## src/rtl/quiz_answer_arbiter.sv

```systemverilog
// Quiz answer arbiter: synchronises and debounces keypads, arbitrates
// answers per round, judges them and keeps saturating per-player scores.
// Ports:
//   clk, rst (sync, active-high)
//   btn_n[K]      raw active-low keys, player 1 choice 1 at the MSB
//   round_start   opens a round, prob_ans latched at that moment
//   score_clr     zeros every score on the next edge
//   round_active  round open (ARMED/JUDGE)
//   ans_valid     one-cycle pulse per judged answer (player/choice/correct)
//   winner        player credited this round, 0 = none
//   locked        per-player lockout, bit p-1 = player p
//   scores        player p at [p*SCORE_W-1 -: SCORE_W]
module quiz_answer_arbiter #(
    parameter int NUM_PLAYERS = 2,
    parameter int NUM_CHOICES = 4,
    parameter int SCORE_W     = 4,
    parameter int DEBOUNCE    = 3,
    parameter int TIMEOUT     = 1000,
    localparam int K  = NUM_PLAYERS * NUM_CHOICES,
    localparam int CW = $clog2(NUM_CHOICES + 1),
    localparam int PW = $clog2(NUM_PLAYERS + 1)
) (
    input  logic                           clk,
    input  logic                           rst,
    input  logic [K-1:0]                   btn_n,
    input  logic                           round_start,
    input  logic [CW-1:0]                  prob_ans,
    input  logic                           score_clr,
    output logic                           round_active,
    output logic                           ans_valid,
    output logic [PW-1:0]                  ans_player,
    output logic [CW-1:0]                  ans_choice,
    output logic                           ans_correct,
    output logic [PW-1:0]                  winner,
    output logic [NUM_PLAYERS-1:0]         locked,
    output logic [NUM_PLAYERS*SCORE_W-1:0] scores
);

    localparam int DW = $clog2(DEBOUNCE + 1);
    localparam int TW = $clog2(TIMEOUT + 1);

    typedef enum logic [1:0] {
        S_IDLE,
        S_ARMED,
        S_JUDGE,
        S_DONE
    } state_t;

    logic [K-1:0]                   sync1_q, sync2_q, prev_q;
    logic [DW-1:0]                  cnt_q, cnt_d;
    logic                           armed_q, armed_d;
    state_t                         state_q, state_d;
    logic [CW-1:0]                  prob_q, prob_d;
    logic [TW-1:0]                  timer_q, timer_d;
    logic [NUM_PLAYERS-1:0]         locked_q, locked_d;
    logic [PW-1:0]                  winner_q, winner_d;
    logic                           ans_valid_q, ans_valid_d;
    logic [PW-1:0]                  ans_player_q, ans_player_d;
    logic [CW-1:0]                  ans_choice_q, ans_choice_d;
    logic                           ans_correct_q, ans_correct_d;
    logic [NUM_PLAYERS*SCORE_W-1:0] scores_q, scores_d;

    logic                           code_ok;
    logic                           ev_fire;
    logic                           ev_locked;
    logic [PW-1:0]                  ev_player;
    logic [CW-1:0]                  ev_choice;
    logic [NUM_PLAYERS-1:0]         judge_onehot;
    logic                           inc;

    // Key decode: exactly one low bit forms a valid code.
    always_comb begin
        code_ok   = ($countones(~sync2_q) == 1);
        ev_player = '0;
        ev_choice = '0;
        ev_locked = 1'b0;
        for (int p = 0; p < NUM_PLAYERS; p++) begin
            for (int c = 0; c < NUM_CHOICES; c++) begin
                if (!sync2_q[K-1-(p*NUM_CHOICES+c)]) begin
                    ev_player = PW'(p + 1);
                    ev_choice = CW'(c + 1);
                    ev_locked = locked_q[p];
                end
            end
        end
    end

    // Debounce: counter saturates once the event point is reached; the
    // armed flag blocks repeats until the pad returns to all-ones.
    always_comb begin
        if (code_ok && (sync2_q == prev_q)) begin
            cnt_d = (cnt_q == DW'(DEBOUNCE - 1)) ? cnt_q : cnt_q + DW'(1);
        end else begin
            cnt_d = '0;
        end
        ev_fire = code_ok && armed_q && (cnt_d == DW'(DEBOUNCE - 1));
        if (&sync2_q) begin
            armed_d = 1'b1;
        end else if (ev_fire) begin
            armed_d = 1'b0;
        end else begin
            armed_d = armed_q;
        end
    end

    always_comb begin
        judge_onehot = '0;
        for (int p = 0; p < NUM_PLAYERS; p++) begin
            judge_onehot[p] = (ans_player_q == PW'(p + 1));
        end
    end

    always_comb begin
        state_d       = state_q;
        prob_d        = prob_q;
        timer_d       = timer_q;
        locked_d      = locked_q;
        winner_d      = winner_q;
        ans_valid_d   = 1'b0;
        ans_player_d  = ans_player_q;
        ans_choice_d  = ans_choice_q;
        ans_correct_d = ans_correct_q;
        inc           = 1'b0;
        unique case (state_q)
            S_IDLE, S_DONE: begin
                if (round_start) begin
                    prob_d   = prob_ans;
                    locked_d = '0;
                    winner_d = '0;
                    timer_d  = '0;
                    state_d  = S_ARMED;
                end
            end
            S_ARMED: begin
                timer_d = (timer_q == TW'(TIMEOUT)) ? timer_q
                                                    : timer_q + TW'(1);
                if (ev_fire && !ev_locked) begin
                    state_d       = S_JUDGE;
                    ans_valid_d   = 1'b1;
                    ans_player_d  = ev_player;
                    ans_choice_d  = ev_choice;
                    // out-of-range prob never matches a 1..N choice
                    ans_correct_d = (ev_choice == prob_q);
                end else if (timer_q >= TW'(TIMEOUT - 1)) begin
                    state_d  = S_DONE;
                    winner_d = '0;
                end
            end
            S_JUDGE: begin
                timer_d = (timer_q == TW'(TIMEOUT)) ? timer_q
                                                    : timer_q + TW'(1);
                if (ans_correct_q) begin
                    winner_d = ans_player_q;
                    inc      = 1'b1;
                    state_d  = S_DONE;
                end else begin
                    locked_d = locked_q | judge_onehot;
                    state_d  = (&locked_d) ? S_DONE : S_ARMED;
                end
            end
            default: state_d = S_IDLE;
        endcase
    end

    always_comb begin
        scores_d = scores_q;
        if (score_clr) begin
            scores_d = '0;
        end else if (inc) begin
            for (int p = 0; p < NUM_PLAYERS; p++) begin
                if (judge_onehot[p] && (scores_q[p*SCORE_W +: SCORE_W] != '1)) begin
                    scores_d[p*SCORE_W +: SCORE_W] =
                        scores_q[p*SCORE_W +: SCORE_W] + SCORE_W'(1);
                end
            end
        end
    end

    always_ff @(posedge clk) begin
        if (rst) begin
            sync1_q       <= '1;
            sync2_q       <= '1;
            prev_q        <= '1;
            cnt_q         <= '0;
            armed_q       <= 1'b1;
            state_q       <= S_IDLE;
            prob_q        <= '0;
            timer_q       <= '0;
            locked_q      <= '0;
            winner_q      <= '0;
            ans_valid_q   <= 1'b0;
            ans_player_q  <= '0;
            ans_choice_q  <= '0;
            ans_correct_q <= 1'b0;
            scores_q      <= '0;
        end else begin
            sync1_q       <= btn_n;
            sync2_q       <= sync1_q;
            prev_q        <= sync2_q;
            cnt_q         <= cnt_d;
            armed_q       <= armed_d;
            state_q       <= state_d;
            prob_q        <= prob_d;
            timer_q       <= timer_d;
            locked_q      <= locked_d;
            winner_q      <= winner_d;
            ans_valid_q   <= ans_valid_d;
            ans_player_q  <= ans_player_d;
            ans_choice_q  <= ans_choice_d;
            ans_correct_q <= ans_correct_d;
            scores_q      <= scores_d;
        end
    end

    assign round_active = (state_q == S_ARMED) || (state_q == S_JUDGE);
    assign ans_valid    = ans_valid_q;
    assign ans_player   = ans_player_q;
    assign ans_choice   = ans_choice_q;
    assign ans_correct  = ans_correct_q;
    assign winner       = winner_q;
    assign locked       = locked_q;
    assign scores       = scores_q;

endmodule
```

## config.mk

```make
export PLATFORM = asap7
export DESIGN_NAME = quiz_answer_arbiter
export DESIGN_NICKNAME = d
export VERILOG_FILES = /design/src/rtl/quiz_answer_arbiter.sv
export SDC_FILE = /design/constraint.sdc
export NUM_CORES = 1
export LEC_CHECK = 0
export ABC_AREA = 1
export BUFFER_PORTS_ARGS = -buffer_cell BUFx4_ASAP7_75t_R
export CAP_MARGIN = 40
export CORE_ASPECT_RATIO = 2
export CORE_MARGIN = 1
export CORE_UTILIZATION = 29
export CORNER = TC
export CTS_CLUSTER_SIZE = 30
export DETAILED_ROUTE_END_ITERATION = 16
export SLEW_MARGIN = 30
export SYNTH_ARGS = -nofsm -noshare
export SYNTH_HDL_FRONTEND = slang
export SYNTH_SLANG_ARGS = --single-unit
export TNS_END_PERCENT = 30
```

## constraint.sdc

```tcl
# times in ps, capacitances in fF
create_clock -name clk -period 360 [get_ports clk]
set_clock_uncertainty 10 [all_clocks]
set_input_delay 0 -clock clk [delete_from_list [all_inputs] [get_ports clk]]
set_output_delay 0 -clock clk [all_outputs]
set_load 2 [all_outputs]
```

==> impl_metrics.toml, run 1 <==
[status]
outcome = "finished with violations"
violations = "negative setup slack"

[logic_synthesis]
ys_seq_elements = 61
yosysWarnings = 1
netlist_instances = 338
yosysSeqAreaShare = 0.4093
synth_cell_types = 36
syn_nets = 354
avgSynthCellArea_um2 = 0.1286
netlist_area_um2 = 43.46

[floorplan]
rows = 63
initial_core_util = 0.2976
die-area_um2 = 205.8
core_um2 = 146.0
io_pins = 35
die_h_um = 19.31
die_w_um = 10.66

[sta]
min_period_over_period = 1.008
finalHoldViolCount = 0
slew_headroom = 0.5047
setup_slack_ps = -2.749
setup_viol = 3
period_needed_ps = 362.7
fmaxAchievable_mhz = 2757
rsz0062_at_grt = "yes"
fin_hold_ws_ps = 6.029
tightest_slew_ps = 158.5
final_max_slew_viol_count = 0
setup_tns_ps = -5.275

[route]
drc_errors = 0
num_vias = 2917
routedWlPerCell_um = 1.476
initialDrtViolationCount = 38
routed_wl_um = 825
drtAntennaViolNets = 0
drtPass1Iterations = 3
vias_per_cell = 5.218

[cts]
tritoncts = "done"
cts.sinks = 61
cts_root_buf = "BUFx4"
clkTransAtPathRegs_ps = 22
cts_htree_levels = 3
clock_latency_ps = 61
ctsLongestPathBuffers = 2
cts_buffers = 9

[critical_path]
startpoint = "sync2_q[3]$_SDFF_PP1_"
crit_path_start_kind = "register"
critPathMaxFanout = 6
worstPathArrival_ps = 409
crit_required_ps = 407
reg2reg_from = "sync2_q[3]$_SDFF_PP1_"
critPathKind = "register to register"
end_kind = "register"
r2r_slack_ps = -3

[cells_and_area]
final_nets = 444
final_cell_mix = "DFFHQNx1 (59), INVx1 (51), NAND2x1 (43), BUFx4 (43), BUFx2 (43)"
final_common_cell = "DFFHQNx1"
fillCellCount = 726
antenna_cells = 0
syn_to_final_growth_pct = 28.25
final_core_util = 0.3817
drive_gt1_frac = 0.3788

[global_routing]
first_global_vias = 3056
grt_max_degree = 17
grt_pass1_wl_mm = 1.379
grt-ovfl-total = 0
grt_usage = 0.05355

[power_and_ir_drop]
p_leak_uw = 0.04977
p_per_area_nw_per_um2 = 7751
ir_drop_v = 0.002220
p_total_uw = 432.0

[place]
gp_congestion = 0.5591
hpwl_um = 641.3
port_buffers = 34
pre_cts_slack_ps = -1.904

[flow_run]
maxCapViolations = 0

[min_path]
hp-class = "input pin to register"
hold_start = "round_start"
==> area by class of cell <==
class | instances | area [um^2] | share of cell area
Clock inverter | 2 | 0.1458 | 0.002616
Tap cell | 126 | 3.674 | 0.06592
Clock buffer | 14 | 1.633 | 0.02930
Inverter | 59 | 2.756 | 0.04944
Multi-Input combinational cell | 210 | 22.10 | 0.3965
Timing Repair Buffer | 87 | 7.611 | 0.1365
Sequential cell | 61 | 17.82 | 0.3196
==> synthesized netlist by cell type <==
cell	instances	area, um^2
AND2x2	7	0.6124
AND2x4	1	0.1458
AND3x1	13	1.137
AND4x1	3	0.3062
AO21x1	19	1.662
AOI211x1	2	0.3499
AOI21x1	11	1.283
AOI221x1	2	0.4082
AOI22x1	2	0.2916
BUFx2	5	0.3645
BUFx6f	3	0.4374
DFFHQNx1	61	17.79
FAx1	1	0.2041
INVx1	51	2.231
INVx2	5	0.2916
INVx3	2	0.1458
INVx4	1	0.08748
NAND2x1	43	3.762
NAND2x2	2	0.2916
NAND3x1	4	0.6415
NAND3x2	1	0.2916
NOR2x1	37	3.237
NOR2x2	5	0.7290
NOR3x1	2	0.3208
NOR3x2	2	0.5832
OA211x2	5	0.5832
OA21x2	10	1.021
OAI21x1	7	0.8165
OAI22x1	1	0.1458
OR2x2	10	0.8748
OR3x1	8	0.6998
OR4x1	3	0.3062
OR5x1	1	0.1166
XNOR2x2	1	0.1604
XOR2x1	1	0.1750
XOR2x2	6	0.9623
==> power by group <==
part           internal, uW  switching, uW  leakage, uW
Combinational          31.6           32.5       0.0341
Sequential              205           5.69       0.0135
Clock                  82.9           73.8      0.00218
==> path summary, 6_finish.rpt <==
check                                                   to  cells after the start
worst max-delay path            ans_choice[0]$_SDFFE_PP0P_                     10
worst min-delay path                winner[0]$_SDFFE_PP0P_                      7
worst max register to register  ans_choice[0]$_SDFFE_PP0P_                     10
worst min register to register       sync2_q[1]$_SDFF_PP1_                      1
==> what timing repair did <==
action	CTS	global route
hold buffers	42	0
hold endpoints to repair	31	0
resized for setup	0	1
setup buffers	0	0
setup endpoints to repair	4	10
pin swaps	2	6
gates cloned	0	0
==> metrics by stage <==
step	instances	area, um^2
final	559	55.74
after global routing	559	55.74
after CTS	559	55.68
after detailed placement	501	50.84
after global placement	501	50.84
after floorplan	338	43.48
==> critical path, cell delays in order (launching register included) <==
cell	delay [ps]
DFFHQNx1	65
FAx1	65
XOR2x2	41
OR2x2	25
NAND3x1	19
NOR3x2	26
NAND3x2	22
NOR2x2	26
BUFx6f	27
OAI21x1	17
NOR2x2	13
==> cell families after synthesis <==
family / after synthesis / synth area share
DFF: 61 / 0.4093
and+or+nand+nor: 142 / 0.3234
AOI/OAI and AO/OA: 59 / 0.1510
xor gates and xnor gates: 8 / 0.02986
buffers and inverters: 67 / 0.08185
adders and majority gates: 1 / 0.004696
==> flip-flops by register name, summed over array words and instances, names as in the netlist <==
name         count
sync2_q          8
state_q          2
ans_valid        1
winner           2
sync1_q          8
scores           8
timer_q         10
ans_correct      1
prob_q           3
ans_player       2
cnt_q            2
ans_choice       3
prev_q           8
armed_q          1
locked           2
==> metal layers <==
layer | track usage | wire length (um) | vias to the layer above
M1 | - | - | 1243
M2 | 0.08696 | 261 | 1556
M3 | 0.1302 | 499 | 86
M4 | 0.01299 | 25 | 32
M5 | 0.02597 | 38 | 0
M6 | 0 | 0 | 0
M7 | 0 | 0 | -
Note: power is estimated with default switching activity, not from simulation.
==> run 2, diff against run 1 <==
==> constraint.sdc (replaced) <==
# times in ps, capacitances in fF
create_clock -name clk -period 380 [get_ports clk]
set_clock_uncertainty 10 [all_clocks]
set_input_delay 0 -clock clk [delete_from_list [all_inputs] [get_ports clk]]
set_output_delay 0 -clock clk [all_outputs]
set_load 2 [all_outputs]
==> impl_metrics.toml, run 2 (synthesis gave the netlist of run 1 again) <==
[place]
gp_congestion = 0.5598
port_buffers = 34
place_area_um2 = 50.34
hpwl_um = 624.1

[status]
outcome = "completed"

[power_and_ir_drop]
p_leak_uw = 0.04883
p_per_area_nw_per_um2 = 7721
ir_drop_v = 0.001919
p_total_uw = 428.2

[min_path]
hp-class = "input pin to register"
whs_path_depth = 4

[route]
routed_wl_um = 789
drc_errors = 0
routedWlPerCell_um = 1.424
drtPass1Iterations = 3
drtAntennaViolNets = 0
vias_per_cell = 5.114
initialDrtViolationCount = 47
num_vias = 2833

[cells_and_area]
final_cell_mix = "DFFHQNx1 (59), INVx1 (51), NAND2x1 (43), BUFx4 (43), BUFx2 (43)"
antenna_cells = 0
final_area_um2 = 55.46
drive_gt1_frac = 0.3715
final_nets = 439
largest_register = "timer_q"
final_common_cell = "DFFHQNx1"
syn_to_final_growth_pct = 27.61
largest_reg_flops = 10

[sta]
min_period_over_period = 0.9709
finalHoldViolCount = 0
tightest_slew_ps = 157.9
slew_headroom = 0.5065
rsz0062_at_grt = "yes"
period_needed_ps = 368.9
fin_hold_ws_ps = 1.754
setup_viol = 0
fmaxAchievable_mhz = 2711
final_max_slew_viol_count = 0

[floorplan]
die_h_um = 19.31
rows = 63
core_um2 = 146.0
initial_core_util = 0.2976
die-area_um2 = 205.8
io_pins = 35
die_w_um = 10.66

[cts]
cts_root_buf = "BUFx4"
clkTransAtPathRegs_ps = 21
ctsLongestPathBuffers = 2
cts_htree_levels = 3
cts_buffers = 9
tritoncts = "done"
cts.sinks = 61
clock_latency_ps = 62

[critical_path]
critPathMaxFanout = 8
crit_required_ps = 418
reg2reg_depth = 10
end_kind = "register"
max_stage_delay_ps = 67
critPathKind = "register to register"
crit_path_start_kind = "register"
slowest_stage = "DFFHQNx2"
worstPathArrival_ps = 407
path_common_cell = "NOR2x2"
path_cells = "FAx1 -> XOR2x2 -> NAND2x1 -> XOR2x2 -> NOR3x2 -> NAND3x2 -> NOR2x2 -> INVx4 -> NOR2x2 -> NOR2x2"

[global_routing]
grt_usage = 0.05060
grt-ovfl-total = 0
first_global_vias = 2997
grt_max_degree = 17
grt_pass1_wl_mm = 1.308

[flow_run]
maxCapViolations = 0
run 2: power breakdown:
part,internal [uW],total (uW),switching [uW]
Sequential,195,200,5.29
Clock,97.4,168,70.3
Combinational,29.6,60.6,31.0
run 2: per-stage QoR:
stage | setup WS, ps | std cells | setup TNS, ps | util
after floorplan | -9.107 | 338 | -24.12 | -
after global placement | 13.39 | 496 | 0 | 0.3447
after detailed placement | 9.166 | 496 | 0 | 0.3447
after CTS | 10.86 | 552 | 0 | 0.3788
after global routing | -3.309 | 554 | -3.817 | 0.3798
final | 11.07 | 554 | 0 | 0.3798
run 2: worst paths after layout:
check | from | to | slack [ps]
worst max register to register | sync2_q[1]$_SDFF_PP1_ | ans_choice[0]$_SDFFE_PP0P_ | 11
worst max-delay path | sync2_q[1]$_SDFF_PP1_ | ans_choice[0]$_SDFFE_PP0P_ | 11
worst min register to register | sync1_q[5]$_SDFF_PP1_ | sync2_q[5]$_SDFF_PP1_ | 33
worst min-delay path | round_start | state_q[0]$_SDFFE_PP0P_ | 2
run 2: layout make-up:
type                            count  area, um^2
Multi-Input combinational cell    210       22.10
Tap cell                          126       3.674
Fill cell                         748       90.59
Timing Repair Buffer               82       7.057
Clock buffer                       15       1.983
Clock inverter                      1     0.07290
Sequential cell                    61       17.82
Inverter                           59       2.756
run 2: routing by layer:
metal,part of all wire,vias up,wire (um),GRT usage
M1,-,1233,-,-
M2,0.32,1483,255,0.08428
M3,0.59,80,469,0.1216
M4,0.034,37,27,0.01200
M5,0.047,0,37,0.02437
M6,0,0,0,0
M7,0,-,0,0
run 2: critical path: cells and delay by family (launching register included):
kind / cells / cell delay [ps]
simple gates: 6 / 113
xor+xnor: 2 / 83
buf+inv: 1 / 18
fa+ha+maj: 1 / 62
flops: 1 / 67
run 2: what timing repair did:
item / CTS / global route
hold buffers: 40 / 2
hold endpoints to repair: 32 / 2
gates resized for setup: 0 / 0
endpoints found under the setup margin: 0 / 3
setup buffers: 0 / 0
==> run 3, diff against run 2 <==
--- a/config.mk
+++ b/config.mk
@@ -8,12 +8,15 @@
 export ABC_AREA = 1
 export BUFFER_PORTS_ARGS = -buffer_cell BUFx4_ASAP7_75t_R
 export CAP_MARGIN = 40
+export CELL_PAD_IN_SITES_DETAIL_PLACEMENT = 1
+export CELL_PAD_IN_SITES_GLOBAL_PLACEMENT = 1
 export CORE_ASPECT_RATIO = 2
 export CORE_MARGIN = 1
 export CORE_UTILIZATION = 29
 export CORNER = TC
 export CTS_CLUSTER_SIZE = 30
 export DETAILED_ROUTE_END_ITERATION = 16
+export PLACE_DENSITY_LB_ADDON = 0.1
 export SLEW_MARGIN = 30
 export SYNTH_ARGS = -nofsm -noshare
 export SYNTH_HDL_FRONTEND = slang
==> impl_metrics.toml, run 3 (synthesis gave the netlist of run 1 again) <==
[status]
outcome = "completed"

[cts]
cts_buffers = 9
ctsLongestPathBuffers = 2
tritoncts = "done"
clock_latency_ps = 63
cts_root_buf = "BUFx4"
cts.sinks = 61
clkTransAtPathRegs_ps = 25
cts_htree_levels = 3

[power_and_ir_drop]
clkPwrFrac = 0.349
ir_drop_v = 0.001935
p_per_area_nw_per_um2 = 7256
p_comb_frac = 0.155
p_leak_uw = 0.04861
power_frac_seq = 0.495
p_switching_uw = 124.5
power.internal_uw = 278.7
p_sw_frac = 0.3088

[floorplan]
core_um2 = 146.0
io_pins = 35
die_w_um = 10.66
rows = 63
die_h_um = 19.31
die-area_um2 = 205.8
initial_core_util = 0.2976

[sta]
min_period_over_period = 0.9696
finalHoldViolCount = 0
tightest_slew_ps = 170.0
fmaxAchievable_mhz = 2714
setup_viol = 0
final_max_slew_viol_count = 0
slew_headroom = 0.4688
period_needed_ps = 368.5

[cells_and_area]
final_area_um2 = 55.58
antenna_cells = 0
fillCellCount = 919
largest_reg_flops = 10
final_cell_mix = "DFFHQNx1 (59), INVx1 (51), NAND2x1 (43), BUFx4 (43), BUFx2 (43)"
final-instance-count-excl-fill = 558
largest_register = "timer_q"
syn_to_final_growth_pct = 27.88
drive_gt1_frac = 0.3773
final_nets = 443
final_common_cell = "DFFHQNx1"

[route]
vias_per_cell = 5.276
drtPass1Iterations = 2
drtAntennaViolNets = 0
routedWlPerCell_um = 1.686
num_vias = 2944
drc_errors = 0
routed_wl_um = 941
initialDrtViolationCount = 66

[critical_path]
critPathKind = "register to register"
r2r_slack_ps = 12
critPathMaxFanout = 8
reg2reg_from = "sync2_q[1]$_SDFF_PP1_"
max_stage_delay_ps = 68
crit_family = "simple AND/OR/NAND/NOR gates"
crit_path_start_kind = "register"
end_kind = "register"
critPathBufInv = 2
worstPathArrival_ps = 409
path_common_cell = "NOR2x2"
reg2reg_depth = 11
path_cells = "FAx1 -> BUFx3 -> XOR2x2 -> NAND2x1 -> XOR2x2 -> NOR3x2 -> NAND3x2 -> NOR2x2 -> INVx4 -> NOR2x2 -> NOR2x2"
crit_required_ps = 421
slowest_stage = "DFFHQNx2"
r2r_end = "ans_choice[0]$_SDFFE_PP0P_"

[flow_run]
maxCapViolations = 0

[min_path]
hold_end = "scores[6]$_SDFFE_PP0P_"
whs_path_depth = 6
hp-class = "input pin to register"
hold_start = "score_clr"

[place]
hpwl_um = 731.8
place_area_um2 = 50.43
dpl.cell_count = 497
port_buffers = 34
gp_congestion = 0.5447

[global_routing]
grt-ovfl-total = 0
grt_pass1_wl_mm = 1.495
first_global_vias = 3075
grt_usage = 0.06036
grt_max_degree = 18
==> run 3: how the worst max path moves through the flow <==
stage / start / end / slack, ps / cells past startpoint
after floorplan: sync2_q[0]$_SDFF_PP1_ / ans_choice[0]$_SDFFE_PP0P_ / -9 / 10
after global placement: sync2_q[1]$_SDFF_PP1_ / ans_choice[0]$_SDFFE_PP0P_ / 7 / 10
after detailed placement: sync2_q[1]$_SDFF_PP1_ / ans_choice[0]$_SDFFE_PP0P_ / 0.3 / 10
after CTS: sync2_q[1]$_SDFF_PP1_ / ans_choice[0]$_SDFFE_PP0P_ / 1 / 10
after global routing: sync2_q[1]$_SDFF_PP1_ / ans_choice[0]$_SDFFE_PP0P_ / -1 / 11
final: sync2_q[1]$_SDFF_PP1_ / ans_choice[0]$_SDFFE_PP0P_ / 12 / 11
==> run 3: power by group through the flow <==
stage          logic (uW)  clock network, uW  registers, uW
2_1_floorplan        43.9                  0            207
3_3_place_gp         54.6                  0            208
3_5_place_dp         54.8                  0            208
4_1_cts              62.4                144            200
5_1_grt              66.0                151            200
6_report             62.6                141            200
==> run 3: cell type report <==
type	instances	area [um^2]	share of cell area
clock buffer	9	0.9185	0.01653
clock inverter	7	0.9185	0.01653
inverter	59	2.756	0.04958
multi-input combinational	210	22.10	0.3977
sequential	61	17.82	0.3206
tap	126	3.674	0.06611
timing repair buffer	86	7.392	0.1330
==> run 3: timing repair <==
| action | in CTS | in global routing |
|---|---|---|
| hold buffers | 43 | 0 |
| setup buffers | 0 | 2 |
| endpoints found under the hold margin | 32 | 0 |
| gates resized for setup | 0 | 0 |
| endpoints found under the setup margin | 0 | 9 |
==> run 3: per-stage QoR <==
stage            util  total power, uW  setup slack (ps)  hold slack (ps)  TNS [ps]
3_3_place_gp   0.3453            262.3             7.446            24.18         0
4_1_cts        0.3794            406.6             1.440            1.529         0
5_1_grt        0.3806            417.1            -1.465            1.503    -1.465
3_5_place_dp   0.3453            262.4            0.2934            24.24         0
2_1_floorplan       -            250.7            -9.107           -2.978    -24.12
6_report       0.3806            403.3             11.54            3.963         0
==> run 3: tightest hold or removal path, stage by stage <==
cell	delay, ps
BUFx2	13
BUFx4	21
BUFx2	17
NOR2x1	12
INVx1	17
AOI211x1	12
==> run 3: per-layer routing <==
layer,up-vias,part of all wire,routed length [um],global-route usage
M2,1594,0.32,301,0.09735
M6,0,0,0,0
M3,78,0.61,576,0.1506
M4,31,0.029,27,0.01499
M5,0,0.038,36,0.02457
M7,-,0,0,0
M1,1241,-,-,-
